File: src/rtl/result_word_serializer.sv
// Parallel-in, chunked-out unloader: emits one IN_WIDTH-bit word as CHUNK-bit pieces, MSB chunk first,
// over a valid/ready handshake. Define SER_PARITY_EN to add an even-parity bit alongside out_data.
module result_word_serializer #(
    parameter int IN_WIDTH = 160,
    parameter int CHUNK = 20,
    localparam int NUM_CHUNKS = IN_WIDTH / CHUNK,
    localparam int CW = $clog2(NUM_CHUNKS)
) (
    input  logic                clock,
    input  logic                rst,
    input  logic                load_valid,
    output logic                load_ready,
    input  logic [IN_WIDTH-1:0] load_data,
    input  logic                flush,
    output logic                out_valid,
    input  logic                out_ready,
    output logic [CHUNK-1:0]    out_data,
    output logic [CW-1:0]       chunk_idx,
    output logic                done
`ifdef SER_PARITY_EN
    ,
    output logic                out_parity
`endif
);

    generate
        if ((IN_WIDTH % CHUNK) != 0 || NUM_CHUNKS < 2) begin : g_bad_cfg
            $error("result_word_serializer: IN_WIDTH must be a multiple of CHUNK with at least two chunks");
        end
    endgenerate

    localparam logic [CW-1:0] LAST_IDX = CW'(NUM_CHUNKS - 1);

    typedef enum logic {
        IDLE = 1'b0,
        SEND = 1'b1
    } state_t;

    state_t              state_q, state_d;
    logic [IN_WIDTH-1:0] shreg_q, shreg_d;
    logic [CW-1:0]       idx_q, idx_d;
    logic                done_q, done_d;

    // Both handshakes are plain valid/ready: a beat moves on a rising edge where valid and ready
    // are both high; valid never depends on ready, and flush/rst override any beat in that cycle.
    always_ff @(posedge clock) begin
        if (rst) begin
            state_q <= IDLE;
            shreg_q <= '0;
            idx_q   <= '0;
            done_q  <= 1'b0;
        end else begin
            state_q <= state_d;
            shreg_q <= shreg_d;
            idx_q   <= idx_d;
            done_q  <= done_d;
        end
    end

    always_comb begin
        state_d = state_q;
        shreg_d = shreg_q;
        idx_d   = idx_q;
        done_d  = 1'b0;
        if (flush) begin
            state_d = IDLE;
            shreg_d = '0;
            idx_d   = '0;
        end else begin
            case (state_q)
                IDLE: begin
                    if (load_valid) begin
                        shreg_d = load_data;
                        idx_d   = '0;
                        state_d = SEND;
                    end
                end
                SEND: begin
                    if (out_ready) begin
                        // Zero fill leaves shreg all-zero after the last chunk, so IDLE shows out_data=0.
                        shreg_d = shreg_q << CHUNK;
                        if (idx_q == LAST_IDX) begin
                            state_d = IDLE;
                            idx_d   = '0;
                            done_d  = 1'b1;
                        end else begin
                            idx_d = idx_q + CW'(1);
                        end
                    end
                end
                default: begin
                    state_d = IDLE;
                    shreg_d = '0;
                    idx_d   = '0;
                end
            endcase
        end
    end

    assign load_ready = (state_q == IDLE);
    assign out_valid  = (state_q == SEND);
    assign out_data   = shreg_q[IN_WIDTH-1 -: CHUNK];
    assign chunk_idx  = idx_q;
    assign done       = done_q;

`ifdef SER_PARITY_EN
    assign out_parity = ^out_data;
`endif

endmodule

File: config.mk
export PLATFORM = asap7
export DESIGN_NAME = result_word_serializer
export DESIGN_NICKNAME = d
export VERILOG_FILES = /design/src/rtl/result_word_serializer.sv
export SDC_FILE = /design/constraint.sdc
export NUM_CORES = 1
export LEC_CHECK = 0
export ABC_AREA = 1
export BUFFER_PORTS_ARGS = -buffer_cell BUFx2_ASAP7_75t_R
export CORE_ASPECT_RATIO = 1.2
export CORE_MARGIN = 1.5
export CORE_UTILIZATION = 40
export CORNER = TC
export DETAILED_ROUTE_END_ITERATION = 8
export GPL_ROUTABILITY_DRIVEN = 0
export RECOVER_POWER = 50
export SETUP_SLACK_MARGIN = 10.0
export SYNTH_ARGS = -nofsm -noshare
export SYNTH_HDL_FRONTEND = slang
export SYNTH_SLANG_ARGS = --single-unit
File: constraint.sdc
# times in ps, capacitances in fF
create_clock -name clock -period 250 [get_ports clock]
set_input_delay 12.5 -clock clock [delete_from_list [all_inputs] [get_ports clock]]
set_output_delay 12.5 -clock clock [all_outputs]
set_load 1 [all_outputs]
==> metrics.txt, run 1 <==
period utilization=101.9%; Worst Hold Path EP=shreg_q[94]; Syn Nets=1407; FF-to-FF Start=out_valid; Hold Path Depth=7; synth unique cells=21; Min Hold Slack=slightly above 3 ps; commonest non-fill, non-tap cells in the layout=646 x BUFx2, 281 x OAI21x1, 280 x NOR2x1; Final Hold Vio Count=0; Multi-input gate area=slightly above 80 um2; post-route core utilization=about three fifths; crit-path max cell delay=around 86 ps; global-route wire length before repair=about 5400 um; PD cells=around 11000 nW/um2; pre-CTS setup slack=slightly below 5 ps; GRT Residual Overflow=0; synthesized netlist cell count=about 1200; reg2reg setup slack=-5 ps; DP HPWL=between 2000 and 2500 um; Syn Area/Cell=~0.12 um2; Die Y=23.78 um; Worst Reg-to-Reg Cells=8; Die ar.=a little under 500 um2; nets@finish=2064; Rows=between 70 and 80; Routed Antenna Nets=0; Global Route Usage Sum=under 10%; delay-heaviest family, CP=buffers and inverters; WP data required=330 ps; M3 usage=~18%; Remaining DRCs=0; root buffer cell=BUFx4; hold_sp=load_data[94]; Worst setup SP type=flop; CTS clk-pin slew, worst paths=approximately 17 ps; crit path kind=flop to flop; WL M4=roughly 270 um; M4 Use GR=2.516%; Max Root-Sink Buffers=2; Setup-failing EPs final=between 60 and 70; M2 Use GR=a little under a fifth; Max Transition Viols Final=0; Port Buffers=190; Synth Cell Area=roughly 140 um2; vias in the first global route=11130; Clk Latency, worst-skew pair=between 80 and 90 ps; Core ar.=354.6 um2; post-synthesis sequential area ratio=33.44%; f_max=roughly 4 GHz; Final Skew=roughly 7.0 ps; status=complete, but fails checks; Routed M2 length=between 1000 and 1500 um; Filler cells=1710; critical path's slowest cell=DFFHQNx3; Initial Util=between 40% and 50%; CP Cell Sequence=BUFx12f > BUFx16f > BUFx6f > BUFx12f > NAND2x1 > OAI21x1 > NOR2x1 > NOR2x1; worst min path class=input port to flop; Total Wirelength=3780 um; largest net degree at the start of global routing=52; commonest non-fill, non-tap cell in the layout=BUFx2; Area growth syn-to-layout=50.11%; Crit Path Max Fanout=11; Die X=about 20 um; share of post-route cells with drive strength above 1=43.41%; FF+latch area=48.14 um2; Period minus WS final=about 250 ps; H-tree depth=4; vias=roughly 12000; maximum vdd ir drop=a little under 4000 uV; DRT Pass-1 Iters=4; unrepaired setup endpoints after global routing=yes; Worst-Margin Slew=142.0 ps; Worst Setup End Kind=flop; Avg WL per Cell=1.831 um; antenna cell count=0; grt peak-use layer=M2; Buf/Inv on CP=4; CTS tree=built; failing checks=negative setup slack; M3 WL=1956 um; Yosys warning total=1; worst flop-to-flop path endpoint=shreg_q[87]; fin worst setup slack=-4.724 ps; max cap viols=0; CTS Buf Count=17; # IOs=~190; FF+latch count, synth=165; crit path DAT=334 ps; # clock sinks=165; DRT iter0 DRCs=~130; Leak=between 150 and 200 nW; slew margin rel.=between 50% and 60%; vias per cell=between 5 and 6
## worst reg2reg max path: cells and delay by family (launching register included)
kind | cells | stage delay (ps)
AO/OA/AOI/OAI | 1 | 15
buffers and inverters | 4 | 99
flip-flops | 1 | 86
AND/OR/NAND/NOR | 3 | 49
## stage by stage
step           setup TNS, ps  cells  area, um2  power (mW)
2_1_floorplan              0   1242      143.9       1.200
3_5_place_dp               0   1526      161.0       1.300
5_1_grt               -756.1   2064      216.0       2.338
6_report              -109.6   2064      216.0       2.274
3_3_place_gp               0   1526      161.0       1.299
4_1_cts               -2.124   1899      197.9       2.199
## cell usage after synthesis
cell / count / area [um2]
BUFx6f: 1 / 0.1458
BUFx3: 18 / 1.575
INVx2: 1 / 0.05832
OAI21x1: 281 / 32.78
NAND2x1: 142 / 12.42
AND2x4: 1 / 0.1458
AND2x2: 1 / 0.08748
AND3x1: 1 / 0.08748
INVx1: 187 / 8.179
AOI211x1: 2 / 0.3499
NOR2x1: 286 / 25.02
BUFx4f: 3 / 0.3499
DFFHQNx1: 165 / 48.11
NOR3x1: 1 / 0.1604
BUFx2: 85 / 6.197
AO21x1: 1 / 0.08748
OR3x1: 20 / 1.750
XOR2x2: 1 / 0.1604
NAND3x1: 21 / 3.368
NAND2x2: 2 / 0.2916
AOI21x1: 22 / 2.566
## cell type report
class	instances	share of cell area [%]
Clock buffer	24	2.437
Clock inverter	8	0.4793
Inverter	188	3.827
Multi-Input combinational cell	783	38.07
Sequential cell	165	22.29
Tap cell	152	2.052
Timing Repair Buffer	744	30.85
## how the worst max path moves through the flow
stage | to | cells after the start | from | slack (ps)
3_5_place_dp | shreg_q[49] | 7 | out_valid | 5
3_3_place_gp | shreg_q[47] | 7 | out_valid | 8
2_1_floorplan | shreg_q[32] | 8 | out_valid | 9
5_1_grt | shreg_q[87] | 8 | out_valid | -10
6_report | shreg_q[87] | 8 | out_valid | -5
4_1_cts | shreg_q[110] | 7 | out_valid | -0.8
## registers in the layout, indices dropped and copies added, names as in the netlist
name and count:
chunk_idx 3, done 1, shreg_q 160, out_valid 1
## kinds of logic (layout without fill, tap and decap cells)
logic type | Yosys count | in the layout | synth area share [%]
flops | 165 | 165 | 33.44
xor+xnor | 1 | 1 | 0.1115
buf+inv | 295 | 964 | 11.47
compound gates | 306 | 306 | 24.87
simple gates | 475 | 476 | 30.11
## per-layer routing
layer | up-vias | part of all wire [%]
M7 | - | 0
M3 | 542 | 52
M4 | 99 | 7.2
M2 | 6201 | 37
M5 | 0 | 3.5
M6 | 0 | 0
M1 | 5108 | -
## what timing repair did
item / CTS / global route
hold buffers: 317 / 141
endpoints found under the setup margin: 83 / 161
gates cloned: 15 / 14
resized for setup: 86 / 84
setup buffers: 9 / 11
pin swaps: 12 / 22
hold endpoints to repair: 165 / 120
## power by group
part | internal [mW] | switching (mW) | total (mW)
Sequential | 0.829 | 0.0249 | 0.854
Combinational | 0.309 | 0.318 | 0.627
Clock | 0.462 | 0.331 | 0.793
Total | 1.60 | 0.674 | 2.27
No activity file was read; power rests on OpenSTA's default activity.
==> run 2: changes to the inputs <==
MAX_ROUTING_LAYER = M5   (was not set)
==> run 2 against run 1 <==
Net effect: critical path depth down 1; highest routed layer unchanged; sequential power about the same; non-clock buffer count up 5; die area unchanged; utilization up 0.053 points; worst setup slack worse by 6.7 ps; largest power group unchanged; count of clock-buffer cells in the layout up 3; final cell count up 0.19%; cell area about the same; flip-flop and latch count unchanged; register-to-register slack worse by 7 ps; the run still ends with negative setup slack unresolved.
==> metrics.txt, run 2 (synthesized netlist as in run 1, its figures left out) <==
nets@finish=2069 (+0.24%); CTS tree=built; unrepaired setup endpoints after global routing=yes; Global Route Usage Sum=11.25% (+2.6 points); CTS Buf Count=17 (unchanged); Initial Util=40.58% (unchanged); Die X=20.31 um (unchanged); max reg flops=160 (unchanged); Final Skew=5.912 ps (-1.115 ps); Period minus WS final=261.4 ps (+6.676 ps); Clk Latency, worst-skew pair=88 ps (about the same); Worst setup SP type=flop; final total power=2.234 mW (-1.8%); crit path kind=flop to flop; # IOs=191 (unchanged); Setup-failing EPs final=146 (+140%); vias=12030 (+0.65%); Port Buffers=190 (unchanged); Avg WL per Cell=1.809 um (-1.2%); largest net degree at the start of global routing=48 (-7.7%); Routed Antenna Nets=0 (unchanged); Internal=1.580 mW (-1.3%); Most flops, register=shreg_q; DP Area=161.2 um2 (+0.14%); maximum vdd ir drop=4937 uV (+25%); DRT Pass-1 Iters=4 (unchanged); share of post-route cells with drive strength above 1=43.89% (+0.48 points); crit path DAT=334 ps (about the same); fin area=216.2 um2 (about the same); Filler cells=1714 (+0.23%); max cap viols=0 (unchanged); worst min path class=input port to flop; Area growth syn-to-layout=50.24% (about the same); global-route wire length before repair=5361 um (-0.70%); M3 usage=18.22% (-0.25 points); Worst-Margin Slew=162.3 ps (+20.29 ps); vias per cell=5.816 (+0.46%); GRT Residual Overflow=0 (unchanged); Rows=76 (unchanged); Min Hold Slack=2.204 ps (-0.8944 ps); status=complete, but fails checks; Max Root-Sink Buffers=2 (unchanged); M4 Use GR=2.298% (-0.22 points); Max Transition Viols Final=0 (unchanged); Die Y=23.78 um (unchanged); commonest non-fill, non-tap cell in the layout=BUFx2; Remaining DRCs=0 (unchanged); Crit Path Max Fanout=14 (+3); f_max=3.826 GHz (-2.6%); period utilization=104.6% (+2.7 points); fin worst setup slack=-11.40 ps (-6.676 ps); NetSw=654.2 uW (-2.9%); H-tree depth=4 (unchanged); post-route core utilization=60.97% (about the same); Die ar.=483.0 um2 (unchanged); Total Wirelength=3741 um (-1.0%); Sw Share=29.28% (-0.35 points); DRT iter0 DRCs=130 (-3.0%); combinational power share=28.8% (+1.2 points); failing checks=negative setup slack; antenna cell count=0 (unchanged); CTS clk-pin slew, worst paths=18 ps (about the same); Leak=186.2 nW (-2.9%); commonest non-fill, non-tap cells in the layout=656 x BUFx2, 281 x OAI21x1, 255 x NOR2x1; sequential power share=38.3% (+0.8 points); Final Hold Vio Count=0 (unchanged); vias in the first global route=10720 (-3.6%); WP data required=323 ps (-7 ps); M2 Use GR=18.96% (+0.37 points); PD cells=10340 nW/um2 (-1.8%); Worst Reg-to-Reg Cells=7 (-1); Clock power frac=33.0% (-1.9 points); root buffer cell=BUFx4; # clock sinks=165 (unchanged); Worst Setup End Kind=flop; DP HPWL=2303 um (-0.85%); grt peak-use layer=M2; slew margin rel.=49.28% (-6.3 points); Hold Path Depth=7 (unchanged); Core ar.=354.6 um2 (unchanged); pre-CTS setup slack=-3.926 ps (-8.801 ps)
## run 2: what timing repair did
| action | CTS | global route |
|---|---|---|
| gates cloned | 11 | 10 |
| setup endpoints to repair | 134 | 161 |
| setup buffers | 13 | 16 |
| hold endpoints to repair | 165 | 130 |
| gates resized for setup | 53 | 106 |
| pin swaps | 2 | 46 |
| hold buffers | 318 | 147 |
## run 2: worst paths after layout
kind                      start  slack [ps]            to
hold reg to reg    shreg_q[143]          66  shreg_q[143]
setup / recovery      out_valid         -11   shreg_q[23]
setup reg to reg      out_valid         -11   shreg_q[23]
hold / removal    load_data[57]           2   shreg_q[57]
## run 2: layout make-up
class | count | area [um2] | area share, %
clock buffer | 27 | 5.220 | 2.415
clock inverter | 4 | 0.3208 | 0.1484
inverter | 188 | 8.267 | 3.824
multi-input combinational | 783 | 83.76 | 38.75
sequential | 165 | 48.14 | 22.27
tap | 152 | 4.432 | 2.050
timing repair buffer | 749 | 66.03 | 30.55
## run 2: power groups by stage
stage / clock network (mW) / logic, mW / registers [mW]
3_5_place_dp: 0 / 0.420 / 0.881
6_report: 0.737 / 0.643 / 0.855
5_1_grt: 0.769 / 0.673 / 0.855
4_1_cts: 0.745 / 0.545 / 0.855
3_3_place_gp: 0 / 0.418 / 0.880
2_1_floorplan: 0 / 0.324 / 0.876
## run 2: layer usage
metal / part of all wire (%) / wire length, um
M2: 38 / 1432
M3: 52 / 1949
M4: 6.0 / 223
M5: 3.6 / 136
M6: 0 / 0
M7: 0 / 0
## run 2: critical path, cell delays in order (launching register included)
cell and delay [ps]:
DFFHQNx3 87, BUFx6f 29, NAND2x2 20, AND2x6 34, BUFx4f 22, BUFx12f 20, NOR2x1 15, NOR2x1 13
## run 2: per-stage QoR
stage | std cells | setup TNS [ps]
after floorplan | 1242 | 0
after global placement | 1524 | -45.68
after detailed placement | 1524 | -118.5
after CTS | 1897 | -412.8
after global routing | 2068 | -1919
final | 2068 | -963.9
